**config.mk**
```make
export PLATFORM = asap7
export DESIGN_NAME = rs_syndrome_calc
export DESIGN_NICKNAME = d
export VERILOG_FILES = /design/src/rtl/rs_syndrome_calc.sv
export SDC_FILE = /design/constraint.sdc
export NUM_CORES = 1
export LEC_CHECK = 0
export BUFFER_PORTS_ARGS = -buffer_cell BUFx2_ASAP7_75t_R
export CORE_MARGIN = 1
export CORE_UTILIZATION = 47
export CORNER = BC
export DETAILED_ROUTE_END_ITERATION = 16
export PLACE_DENSITY_LB_ADDON = 0.25
export SYNTH_ARGS = -nofsm -noshare
export SYNTH_HDL_FRONTEND = slang
export SYNTH_SLANG_ARGS = --single-unit
export TNS_END_PERCENT = 10
```
**constraint.sdc**
```tcl
# times in ps, capacitances in fF
create_clock -name clk -period 270 [get_ports clk]
set_input_delay 13.5 -clock clk [delete_from_list [all_inputs] [get_ports clk]]
set_output_delay 13.5 -clock clk [all_outputs]
set_load 5 [all_outputs]
```
**src/rtl/rs_syndrome_calc.sv**
```systemverilog
// Reed-Solomon syndrome calculator.
// Evaluates a received codeword, highest-degree symbol first, at alpha^1..alpha^NSYM
// with one Horner accumulator per syndrome. The completed syndrome set is held on a
// valid/ready output until the downstream key-equation solver takes it.
module rs_syndrome_calc #(
    parameter int unsigned N         = 255,
    parameter int unsigned NSYM      = 16,
    parameter logic [8:0]  PRIM_POLY = 9'h11D
) (
    input  logic              clk,
    input  logic              rst,
    input  logic              s_valid,
    output logic              s_ready,
    input  logic [7:0]        s_data,
    input  logic              s_last,
    output logic              synd_valid,
    input  logic              synd_ready,
    output logic [8*NSYM-1:0] synd_data,
    output logic              synd_nonzero,
    output logic              len_err
);

    localparam int unsigned CNT_W = $clog2(N + 1);

    typedef enum logic [0:0] {
        StAcc,
        StHold
    } state_e;

    // Multiply by alpha (x) modulo the field polynomial.
    function automatic logic [7:0] gf_xtime(input logic [7:0] a);
        gf_xtime = {a[6:0], 1'b0} ^ ({8{a[7]}} & PRIM_POLY[7:0]);
    endfunction

    // Shift-and-add GF(2^8) product; with a constant b it reduces to a fixed XOR network.
    function automatic logic [7:0] gf_const_mul(input logic [7:0] a, input logic [7:0] b);
        logic [7:0] prod;
        logic [7:0] term;
        prod = 8'h00;
        term = a;
        for (int i = 0; i < 8; i++) begin
            if (b[i]) begin
                prod = prod ^ term;
            end
            term = gf_xtime(term);
        end
        gf_const_mul = prod;
    endfunction

    // alpha^e, evaluated at elaboration to produce each accumulator's root constant.
    function automatic logic [7:0] gf_alpha_pow(input int unsigned e);
        logic [7:0] p;
        p = 8'h01;
        for (int unsigned i = 0; i < e; i++) begin
            p = gf_xtime(p);
        end
        gf_alpha_pow = p;
    endfunction

    state_e              state_q;
    logic [CNT_W-1:0]    cnt_q;
    logic [7:0]          acc_q [NSYM];
    logic [7:0]          acc_d [NSYM];
    logic [8*NSYM-1:0]   acc_d_flat;

    logic                accept;
    logic                first_sym;
    logic                at_max_len;
    logic                close;

    assign s_ready    = (state_q == StAcc);
    assign accept     = s_valid & s_ready;
    assign first_sym  = (cnt_q == '0);
    assign at_max_len = (cnt_q == CNT_W'(N - 1));
    // A frame closes on s_last, or is forced closed when it reaches N symbols.
    assign close      = accept & (s_last | at_max_len);

    // Horner step per syndrome: S_j <- S_j * alpha^j + r. The first symbol seeds S_j
    // directly so no explicit clear is needed between frames.
    for (genvar j = 0; j < NSYM; j++) begin : g_synd
        localparam logic [7:0] Root = gf_alpha_pow(j + 1);
        assign acc_d[j] = first_sym ? s_data : (gf_const_mul(acc_q[j], Root) ^ s_data);
        assign acc_d_flat[8*j +: 8] = acc_d[j];
    end

    // Control FSM, accumulators, counter and registered output set.
    always_ff @(posedge clk) begin
        if (rst) begin
            state_q      <= StAcc;
            cnt_q        <= '0;
            synd_data    <= '0;
            synd_valid   <= 1'b0;
            synd_nonzero <= 1'b0;
            len_err      <= 1'b0;
            for (int i = 0; i < NSYM; i++) begin
                acc_q[i] <= 8'h00;
            end
        end else begin
            unique case (state_q)
                StAcc: begin
                    if (accept) begin
                        for (int i = 0; i < NSYM; i++) begin
                            acc_q[i] <= acc_d[i];
                        end
                        if (close) begin
                            cnt_q        <= '0;
                            synd_data    <= acc_d_flat;
                            synd_nonzero <= |acc_d_flat;
                            len_err      <= ~s_last;
                            synd_valid   <= 1'b1;
                            state_q      <= StHold;
                        end else begin
                            cnt_q <= cnt_q + CNT_W'(1);
                        end
                    end
                end
                StHold: begin
                    if (synd_ready) begin
                        synd_valid <= 1'b0;
                        state_q    <= StAcc;
                        for (int i = 0; i < NSYM; i++) begin
                            acc_q[i] <= 8'h00;
                        end
                    end
                end
                default: begin
                    state_q <= StAcc;
                end
            endcase
        end
    end

endmodule

```
==> results.md, run 1 <==
- Yosys warnings: 1
- Rows: 80
- Fraction of power spent switching nets: between 30% and 40%
- Unrepaired setup endpoints after global routing: true
- End point of the worst hold path: acc_q[4][0]
- Part of the Yosys area used for sequential elements: 34.6%
- Via count of the first global-routing pass: approximately 14000
- Num CTS Buffers: 16
- Final setup viols: 0
- Post-layout minimum cycle time: about 270 ps
- # nets final: 1828
- Floorplan Core Area: between 400 and 500 um^2
- Top_reg_cell synth: DFFHQNx1_ASAP7_75t_R
- Clock insertion delay at the later pin of the skew report: 67 ps
- Synthesized-area fraction occupied by and/or/nand/nor cells: about 13%
- Hold Fails Final Rpt: 0
- Number of cells traversed by the worst hold path: 5
- Largest fanout on the critical path: 64
- Power per cell area: around 19000 nW/um^2
- Hold path start: synd_ready
- Most frequent cell after synthesis: DFFHQNx1_ASAP7_75t_R
- Synthesized-area fraction occupied by adder cells: 0%
- WP data required: 319 ps
- Clock input transition at the sequential cells of the worst setup and hold paths: approximately 16 ps
- Peak ir drop on the vdd network: 9.77 mV
- Ys async rst share: 0%
- P&R area growth vs syn: 12.9%
- Internal Dissipation: 3.33 mW
- Share of power burned in registers: 37.0%
- Hold/Removal Path Class: primary input to flip-flop
- Cells after DPL: 1934
- Largest net degree at the start of global routing: 65
- Number of H-tree levels: 1
- Proportion of power drawn by the clock network: 25.9%
- Via-per-instance ratio: between 7 and 8
- Fin crit share: 99.6%
- Outcome: finished clean
- Aggregate routed wire length: 5310 um
- Count of vias placed by the detailed router: about 15000
- Static leakage: approximately 170 nW
- Clock Skew: 7.25 ps
- Ports placed on the boundary: ~150
- Die outline height: 23.9 um
- Most area-consuming cells after synthesis: DFFHQNx1_ASAP7_75t_R (35%), XNOR2x2_ASAP7_75t_R (18%), OAI22x1_ASAP7_75t_R (9.0%)
- Die ar.: 572 um^2
- Worst setup slack after layout: 1.04 ps
- Sum of overflow across all layers after global routing: 0
- Post-synthesis net count: about 1600
- TritonCTS sink count: approximately 270
- Element type at the critical path end: flip-flop
- Max-cap viol count: 0
- Transition time of the tightest slew-check pin: 258 ps
- Detailed-route DRC error count: 0
- Average instance area after synthesis: between 0.1 and 0.15 um^2
- Number of unique standard cell types used by synthesis: 36
- Estimated wirelength of the detail-placed design: just under 4000 um
- Layout Utilization: roughly 54%
- Router iterations before antenna repair: 4
- Worst EP arrival: 318 ps
- Compound-gate portion of the synthesized area: 21.1%
- Number of instances in the synthesized netlist: approximately 1600
- Global placement routability congestion: approximately 0.60
- Slew Viols, Final: 0
- Buffer depth of the longest clock path: 3
- Synth area leader: DFFHQNx1_ASAP7_75t_R
- Die outline width: 23.9 um
- Starting DRC count in detailed routing: 408
- PnR Total Power: approximately 4.8 mW
- Port bufs: between 100 and 150
- Worst hold slack after final layout: roughly 3.5 ps
- Relative slew slack: 19.3%
- Net switching power of the design: ~1.5 mW
- Critical Path Source Type: flip-flop
- Wire per inst: approximately 2.7 um
- Worst slack at placement: -2.50 ps
- Internal reg-to-reg setup slack: 1 ps
- TritonCTS clock tree: built
- Initial Util: 47.8%
- CP Class: flip-flop to flip-flop
- Cell Area, Synth: roughly 230 um^2
- Path depth of the worst reg2reg path: 5
- Finished Layout Cells: 1984
- Part of the power in combinational logic: 37.1%
- Combinational family with the most area after synthesis: XOR/XNOR gates
- First-pass GRT wire length: 7830 um
- Proportion of netlist area held by the largest area contributor: 34.6%
- Reg2reg start: state_q
- Most frequent cells after synthesis: DFFHQNx1_ASAP7_75t_R (268), XNOR2x2_ASAP7_75t_R (253), INVx1_ASAP7_75t_R (210)
- Ant diodes: 0
- Critical R2R Capture: acc_q[3][12]
- Total of flip-flops plus latches after synthesis: approximately 270
- Xor/xnor cell area share of the yosys netlist: 23.5%
- Highest achievable clock rate: 3720 MHz
- Number of antenna-violating nets in the routed design: 0
- Aggregate global-route resource usage: 10.9%
- Share of cells above drive strength 1: 46.2%
- Clock root buffer: BUFx8_ASAP7_75t_R
-- metrics by stage --
stage                     area (um^2)  TNS (ps)
after floorplan                   226         0
after CTS                         254         0
after global routing              255     -3.67
final                             255         0
after global placement            246         0
after detailed placement          246     -2.50
-- sequential cells by signal, summed over array words and instances (netlist names) --
register      count
synd_valid        1
synd_data       128
synd_nonzero      1
acc_q           128
state_q           1
cnt_q             8
len_err           1
-- layout make-up --
class / count / area, um^2
sequential: 268 / 78.1
timing repair buffer: 309 / 26.3
clock buffer: 24 / 6.58
multi-input combinational: 1010 / 130
fill: 2405 / 217
clock inverter: 3 / 0.496
inverter: 210 / 9.19
tap: 160 / 4.67
-- logic make-up after synthesis --
family | after synthesis
AOI/OAI and AO/OA | 368
xor gates and xnor gates | 331
buffers and inverters | 326
DFF | 268
and+or+nand+nor | 311
-- per-layer routing --
metal	track usage (%)	wire length (um)	up-vias
M7	0	0	-
M6	0	0	0
M5	1.67	127	0
M4	2.18	452	123
M3	22.3	2560	859
M2	26.9	2170	8635
M1	-	-	5784
-- critical path, stage by stage, from the launching register on --
cell and delay [ps]:
DFFHQNx1_ASAP7_75t_R 46, AND2x2_ASAP7_75t_R 19, BUFx3_ASAP7_75t_R 32, NAND2x2_ASAP7_75t_R 11
BUFx6f_ASAP7_75t_R 24, OAI22x1_ASAP7_75t_R 38
-- worst max path at each step --
stage,start,endpoint,slack [ps]
final,state_q,acc_q[3][12],1
after global routing,cnt_q[1],synd_nonzero,-4
after CTS,cnt_q[5],synd_nonzero,2
after detailed placement,cnt_q[5],synd_nonzero,-2
after global placement,cnt_q[5],synd_nonzero,0.6
after floorplan,cnt_q[1],synd_nonzero,0.1
-- cells in the final DEF (no fill, tap or decap), drive strengths merged --
master	n
OA211	56
OAI22	140
BUF	333
OA21	4
CKINVDC	1
AND3	44
AO221	40
OR3	30
AND2	93
AO21	56
XOR2	78
NAND3	5
AND4	31
OAI21	34
AO31	1
AOI21	7
XNOR2	253
OR2	15
AOI22	1
OR5	1
INV	212
AO32	10
AND5	12
AOI221	1
NOR2	18
DFFHQN	268
AOI211	18
NAND2	59
OR4	2
NOR3	1
-- power groups by stage --
stage | sequential (mW) | combinational [mW] | clock (mW)
after floorplan | 1.82 | 1.46 | 0
after global placement | 1.83 | 1.76 | 0
after detailed placement | 1.83 | 1.76 | 0
after CTS | 1.79 | 1.77 | 1.26
after global routing | 1.79 | 1.84 | 1.30
final | 1.79 | 1.79 | 1.25
-- repair_timing --
| action | 4_1_cts | 5_1_grt |
|---|---|---|
| endpoints found under the setup margin | 0 | 1 |
| endpoints found under the hold margin | 37 | 0 |
| setup buffers | 0 | 5 |
| hold buffers | 17 | 0 |
| gates resized for setup | 0 | 3 |
Note: power is estimated with default switching activity, not from simulation.
==> run 2: changes to the inputs <==
CELL_PAD_IN_SITES_DETAIL_PLACEMENT = 1   (was unset)
CELL_PAD_IN_SITES_GLOBAL_PLACEMENT = 1   (was unset)
CORE_UTILIZATION = 44   (was 47)
==> results.md, run 2 (synthesis results as in run 1) <==
- Instance area at placement: 248 um^2 (+0.71%)
- Fraction of M2 tracks used by global routing: 26.6% (-0.29 points)
- Wire per inst: 2.87 um (+7.3%)
- Router iterations before antenna repair: 4 (unchanged)
- Estimated wirelength of the detail-placed design: 4410 um (+11%)
- TritonCTS sink count: 268 (unchanged)
- Ports placed on the boundary: 145 (unchanged)
- Port bufs: 144 (unchanged)
- Worst hold slack after final layout: 3.13 ps (-0.343 ps)
- Failing checks: setup timing
- Cells along the critical path: AND4x2 > NAND2x2 > BUFx6f > BUFx6f > OA21x2 > XNOR2x2 > AND5x1 > AND5x1 > AND5x1 > AOI221x1
- CP Class: flip-flop to flip-flop
- # nets final: 1847 (+1.0%)
- Aggregate global-route resource usage: 11.2% (+0.28 points)
- Slowest cell delay on critical path: 40 ps (-6 ps)
- Num CTS Buffers: 16 (unchanged)
- Floorplan Core Area: 507 um^2 (+7.3%)
- Leading cell type in the layout, fill and taps excluded: DFFHQNx1_ASAP7_75t_R
- Grt M3 use: 23.6% (+1.3 points)
- Detailed-route DRC error count: 0 (unchanged)
- Peak ir drop on the vdd network: 7.51 mV (-23%)
- Area taken by multi-input logic gates: 130 um^2 (unchanged)
- Die outline height: 24.7 um (+3.1%)
- Post-layout minimum cycle time: 272 ps (+2.81 ps)
- Number of H-tree levels: 1 (unchanged)
- Largest fanout on the critical path: 5 (-92%)
- Ant diodes: 0 (unchanged)
- Static leakage: 173 nW (+1.6%)
- Via-per-instance ratio: 7.76 (about the same)
- Worst EP arrival: 330 ps (+12 ps)
- Largest net degree at the start of global routing: 65 (unchanged)
- Clock Skew: 8.88 ps (+1.63 ps)
- Hold/Removal Path Class: primary input to flip-flop
- Initial Util: 44.5% (-3.3 points)
- Aggregate routed wire length: 5770 um (+8.7%)
- Buffer depth of the longest clock path: 3 (unchanged)
- Clock input transition at the sequential cells of the worst setup and hold paths: 18 ps (+2 ps)
- WP data required: 329 ps (+10 ps)
- TritonCTS clock tree: built
- Count of vias placed by the detailed router: 15600 (+1.2%)
- Cell repeated most along the worst path: AND5x1_ASAP7_75t_R
- Sum of overflow across all layers after global routing: 0 (unchanged)
- Share of cells above drive strength 1: 46.7% (+0.58 points)
- Power per cell area: 19100 nW/um^2 (+1.0%)
- Global placement routability congestion: 0.607 (+1.1%)
- Global routing M4 resource utilization: 2.12% (-0.063 points)
- Via count of the first global-routing pass: 14400 (+5.5%)
- P&R area growth vs syn: 14.0%
- Critical Path Source Type: flip-flop
- Most congested layer reported by global routing: M2
- Final setup viols: 1 (+1)
- Fin crit share: 101% (+1.0 points)
- Slew Viols, Final: 0 (unchanged)
- Highest achievable clock rate: 3680 MHz (-1.0%)
- Fill cell instance count of the final layout: 3259 (+36%)
- Max-cap viol count: 0 (unchanged)
- Area used by sequential logic in the layout: 78.1 um^2 (unchanged)
- Transition time of the tightest slew-check pin: 300 ps (+41.6 ps)
- Number of antenna-violating nets in the routed design: 0 (unchanged)
- Clock insertion delay at the later pin of the skew report: 69 ps (+2 ps)
- Die outline width: 24.7 um (+3.1%)
- First-pass GRT wire length: 8560 um (+9.3%)
- Outcome: finished with violations
- Relative slew slack: 6.27% (-13 points)
- Starting DRC count in detailed routing: 361 (-12%)
- Worst setup slack after layout: -1.77 ps (-2.81 ps)
- Unrepaired setup endpoints after global routing: true
- Biggest registers after layout: acc_q: 128 flops, synd_data: 128 flops, cnt_q: 8 flops
- Slowest stage cell on the critical path: DFFHQNx1_ASAP7_75t_R
- Clock root buffer: BUFx8_ASAP7_75t_R
- Final instance area: 257 um^2 (+0.93%)
- Die ar.: 608 um^2 (+6.2%)
- Element type at the critical path end: flip-flop
- Hold Fails Final Rpt: 0 (unchanged)
- Highest-count cells in the layout ignoring fill and taps: DFFHQNx1_ASAP7_75t_R (268), XNOR2x2_ASAP7_75t_R (253), INVx1_ASAP7_75t_R (210), BUFx2_ASAP7_75t_R (163), OAI22x1_ASAP7_75t_R (140)
- Rows: 83 (+3.8%)
[run 2: cell types whose count changed in the layout (fill, tap and decap cells not counted)]
cell / previous run / this run
BUFx24_ASAP7_75t_R: 1 / 4
INVx5_ASAP7_75t_R: 0 / 1
INVx6_ASAP7_75t_R: 0 / 1
BUFx12_ASAP7_75t_R: 4 / 2
CKINVDCx6p67_ASAP7_75t_R: 1 / 0
BUFx10_ASAP7_75t_R: 1 / 0
BUFx4f_ASAP7_75t_R: 2 / 1
BUFx3_ASAP7_75t_R: 120 / 139
BUFx6f_ASAP7_75t_R: 25 / 26
[run 2: critical path: cells and delay by family, from the launching register on]
family	cells	cell delay, ps
AO/OA/AOI/OAI	2	25
XOR/XNOR	1	21
flip-flops	1	40
buffers and inverters	2	32
AND/OR/NAND/NOR	5	141
[run 2: area by class of cell]
| type | instances | area share (%) |
|---|---|---|
| Tap cell | 166 | 1.88 |
| Clock buffer | 24 | 2.70 |
| Clock inverter | 4 | 0.142 |
| Multi-Input combinational cell | 1010 | 50.4 |
| Inverter | 210 | 3.57 |
| Timing Repair Buffer | 328 | 11.0 |
| Sequential cell | 268 | 30.4 |
[run 2: worst paths after layout]
path | startpoint | end | slack (ps) | depth (start not counted)
hold / removal | s_data[5] | acc_q[0][13] | 3 | 4
setup / recovery | cnt_q[2] | synd_nonzero | -2 | 10
hold reg to reg | synd_data[64] | synd_data[64] | 35 | 1
setup reg to reg | cnt_q[2] | synd_nonzero | -2 | 10
[run 2: per-layer routing]
metal  wire [um]  part of all wire (%)  up-vias
M7             0                     0        -
M6             0                     0        0
M5           123                   2.1        0
M4           447                   7.7      118
M3          2880                    50      758
M2          2320                    40     8891
M1             -                     -     5823
[run 2: power by group]
part / internal (mW) / total, mW / switching (mW) / leakage, nW
Clock: 0.740 / 1.31 / 0.567 / 7.21
Sequential: 1.67 / 1.79 / 0.122 / 43.5
Combinational: 0.991 / 1.82 / 0.834 / 122
[run 2: stage by stage]
stage / setup TNS [ps] / total power [mW] / utilization, % / setup slack, ps / instances
2_1_floorplan: 0 / 3.28 / - / 0.117 / 1604
3_3_place_gp: -2.68 / 3.62 / 48.9 / -2.68 / 1956
3_5_place_dp: -5.96 / 3.63 / 48.9 / -5.96 / 1956
4_1_cts: -0.469 / 4.92 / 50.8 / -0.469 / 2010
5_1_grt: -3.25 / 5.03 / 50.8 / -3.25 / 2010
6_report: -1.77 / 4.92 / 50.8 / -1.77 / 2010
[run 2: repair_timing]
action | in CTS | in global routing
endpoints found under the hold margin | 45 | 0
cloned | 1 | 0
gates resized for setup | 9 | 3
setup endpoints to repair | 1 | 1
setup buffers | 9 | 0
hold buffers | 17 | 0
pin swaps | 6 | 4
==> run 3: changes to the inputs <==
==> constraint.sdc (replaced) <==
# times in ps, capacitances in fF
create_clock -name clk -period 270 [get_ports clk]
set_input_delay 40.5 -clock clk [delete_from_list [all_inputs] [get_ports clk]]
set_output_delay 40.5 -clock clk [all_outputs]
set_load 5 [all_outputs]
==> results.md, run 3 (synthesis results as in run 1) <==
- Transition time of the tightest slew-check pin: 184 ps (-115 ps)
- Buffer depth of the longest clock path: 3 (unchanged)
- Outcome: finished clean
- Relative slew slack: 42.3% (+36 points)
- Length of routed M4 wiring: 419 um (-6.3%)
- Die ar.: 608 um^2 (unchanged)
- Largest net degree at the start of global routing: 55 (-15%)
- Highest-count cells in the layout ignoring fill and taps: DFFHQNx1_ASAP7_75t_R (268), XNOR2x2_ASAP7_75t_R (253), INVx1_ASAP7_75t_R (210), BUFx2_ASAP7_75t_R (150), OAI22x1_ASAP7_75t_R (140)
- Aggregate global-route resource usage: 11.0% (-0.21 points)
- Element type at the critical path end: flip-flop
- Starting DRC count in detailed routing: 322 (-11%)
- Leading cell type in the layout, fill and taps excluded: DFFHQNx1_ASAP7_75t_R
- Number of antenna-violating nets in the routed design: 0 (unchanged)
- Worst hold slack after final layout: 5.32 ps (+2.19 ps)
- Cells after DPL: 1956 (unchanged)
- Worst setup slack after layout: 0.118 ps (+1.88 ps)
- Final instance area: 255 um^2 (-0.99%)
- Max-cap viol count: 0 (unchanged)
- Die outline height: 24.7 um (unchanged)
- Share of cells above drive strength 1: 46.1% (-0.61 points)
- WP data required: 331 ps (+2 ps)
- Count of vias placed by the detailed router: 15500 (-0.89%)
- Ant diodes: 0 (unchanged)
- Clock Skew: 8.16 ps (-0.721 ps)
- Post-layout minimum cycle time: 270 ps (-1.88 ps)
- Hold path start: s_last
- Highest achievable clock rate: 3710 MHz (+0.70%)
- Finished Layout Cells: 1989 (-1.0%)
- Static leakage: 170 nW (-1.9%)
- Clock input transition at the sequential cells of the worst setup and hold paths: 15 ps (-3 ps)
- Internal reg-to-reg setup slack: 0.1 ps (+2 ps)
- Fin crit share: 100% (-0.70 points)
- # nets final: 1826 (-1.1%)
- Wire length on M3: 2830 um (-1.6%)
- Hold Fails Final Rpt: 0 (unchanged)
- Cell type group with the largest total delay on the critical path: simple AND/OR/NAND/NOR gates
- Path depth of the worst reg2reg path: 9 (-1)
- Critical Path Source Type: flip-flop
- Cell repeated most along the worst path: AND5x1_ASAP7_75t_R
- Via count of the first global-routing pass: 14200 (-1.2%)
- TritonCTS clock tree: built
- Number of cells traversed by the worst hold path: 4 (unchanged)
- Worst slack at placement: -5.22 ps (+0.744 ps)
- Router iterations before antenna repair: 4 (unchanged)
- Worst EP arrival: 331 ps (about the same)
- Biggest registers after layout: acc_q: 128 flops, synd_data: 128 flops, cnt_q: 8 flops
- Number of H-tree levels: 1 (unchanged)
- Final sum of negative setup slack: 0 ps (+1.77 ps)
- Layout Utilization: 50.3% (-0.50 points)
- Power per cell area: 18600 nW/um^2 (-2.5%)
- Wire per inst: 2.86 um (-0.31%)
- Slowest stage cell on the critical path: DFFHQNx1_ASAP7_75t_R
- Clock insertion delay at the later pin of the skew report: 68 ps (about the same)
- Largest fanout on the critical path: 26 (+21)
- Length of routed wiring on M2: 2330 um (+0.22%)
- Ports placed on the boundary: 145 (unchanged)
- Rows: 83 (unchanged)
- CP Class: flip-flop to flip-flop
- Num CTS Buffers: 16 (unchanged)
- Reg2reg start: cnt_q[4]
- Initial Util: 44.5% (unchanged)
- Aggregate routed wire length: 5700 um (-1.4%)
- Cells along the critical path: AND4x2 > NAND2x2 > BUFx6f > AND2x2 > XNOR2x2 > AND3x1 > AND5x1 > AND5x1 > AOI221x1
- Instance area at placement: 248 um^2 (about the same)
- Unrepaired setup endpoints after global routing: true
- Hold/Removal Path Class: primary input to flip-flop
- Estimated wirelength of the detail-placed design: 4400 um (-0.22%)
- Port bufs: 144 (unchanged)
- First-pass GRT wire length: 8410 um (-1.7%)
- P&R area growth vs syn: 12.9%
- PnR Total Power: 4.75 mW (-3.5%)
- Final setup viols: 0 (-1)
- Sum of overflow across all layers after global routing: 0 (unchanged)
- Slowest cell delay on critical path: 40 ps (about the same)
- Die outline width: 24.7 um (unchanged)
- Critical R2R Capture: synd_nonzero
- End point of the worst hold path: cnt_q[1]
- Detailed-route DRC error count: 0 (unchanged)
- Count of buffer and inverter cells on the critical path: 1 (-1)
- Slew Viols, Final: 0 (unchanged)
- Peak ir drop on the vdd network: 8.24 mV (+9.8%)
- Floorplan Core Area: 507 um^2 (unchanged)
- Clock root buffer: BUFx8_ASAP7_75t_R
- TritonCTS sink count: 268 (unchanged)
- Global placement routability congestion: 0.607 (about the same)
- Via-per-instance ratio: 7.77 (+0.16%)
==> run 3: changes by cell type in the layout (fill, tap and decap cells not counted), sizes merged <==
cell     change
BUF         -24
CKINVDC      +2
INV          +1
==> run 3: worst register-to-register path, stage delays in order (launching register included) <==
cell                  delay, ps
DFFHQNx1_ASAP7_75t_R         40
AND4x2_ASAP7_75t_R           36
NAND2x2_ASAP7_75t_R          16
BUFx6f_ASAP7_75t_R           24
AND2x2_ASAP7_75t_R           27
XNOR2x2_ASAP7_75t_R          24
AND3x1_ASAP7_75t_R           20
AND5x1_ASAP7_75t_R           32
AND5x1_ASAP7_75t_R           31
AOI221x1_ASAP7_75t_R         13
==> run 3: worst max path at each step <==
| stage | end | slack, ps | cells past startpoint | from |
|---|---|---|---|---|
| 4_1_cts | synd_nonzero | 0.4 | 10 | cnt_q[4] |
| 3_5_place_dp | synd_nonzero | -5 | 9 | cnt_q[4] |
| 2_1_floorplan | synd_nonzero | 0.1 | 10 | cnt_q[1] |
| 5_1_grt | synd_nonzero | -6 | 10 | cnt_q[7] |
| 3_3_place_gp | synd_nonzero | -2 | 9 | cnt_q[5] |
| 6_report | synd_nonzero | 0.1 | 9 | cnt_q[4] |
==> run 3: per-layer routing <==
metal / part of all wire, % / global-route usage, % / vias up
M7: 0 / 0 / -
M6: 0 / 0 / 0
M5: 2.0 / 1.50 / 0
M4: 7.4 / 2.12 / 124
M3: 50 / 23.1 / 749
M2: 41 / 26.3 / 8797
M1: - / - / 5782
==> run 3: where the power goes <==
| part | leakage (nW) | switching [mW] | internal, mW |
|---|---|---|---|
| Sequential | 43.5 | 0.121 | 1.67 |
| Combinational | 120 | 0.824 | 0.975 |
| Clock | 6.03 | 0.572 | 0.589 |
| Total | 170 | 1.52 | 3.23 |
==> run 3: repair_timing <==
| item | in CTS | in global routing |
|---|---|---|
| hold buffers | 4 | 0 |
| setup buffers | 1 | 0 |
| setup endpoints to repair | 1 | 1 |
| resized for setup | 2 | 4 |
| endpoints found under the hold margin | 3 | 0 |
| pin swaps | 1 | 5 |
==> run 3: layout make-up <==
cell class                 count  area, um^2
fill                        3184         252
multi-input combinational   1010         130
sequential                   268        78.1
timing repair buffer         307        26.3
inverter                     210        9.19
clock buffer                  21        5.51
tap                          166        4.84
clock inverter                 7        1.15
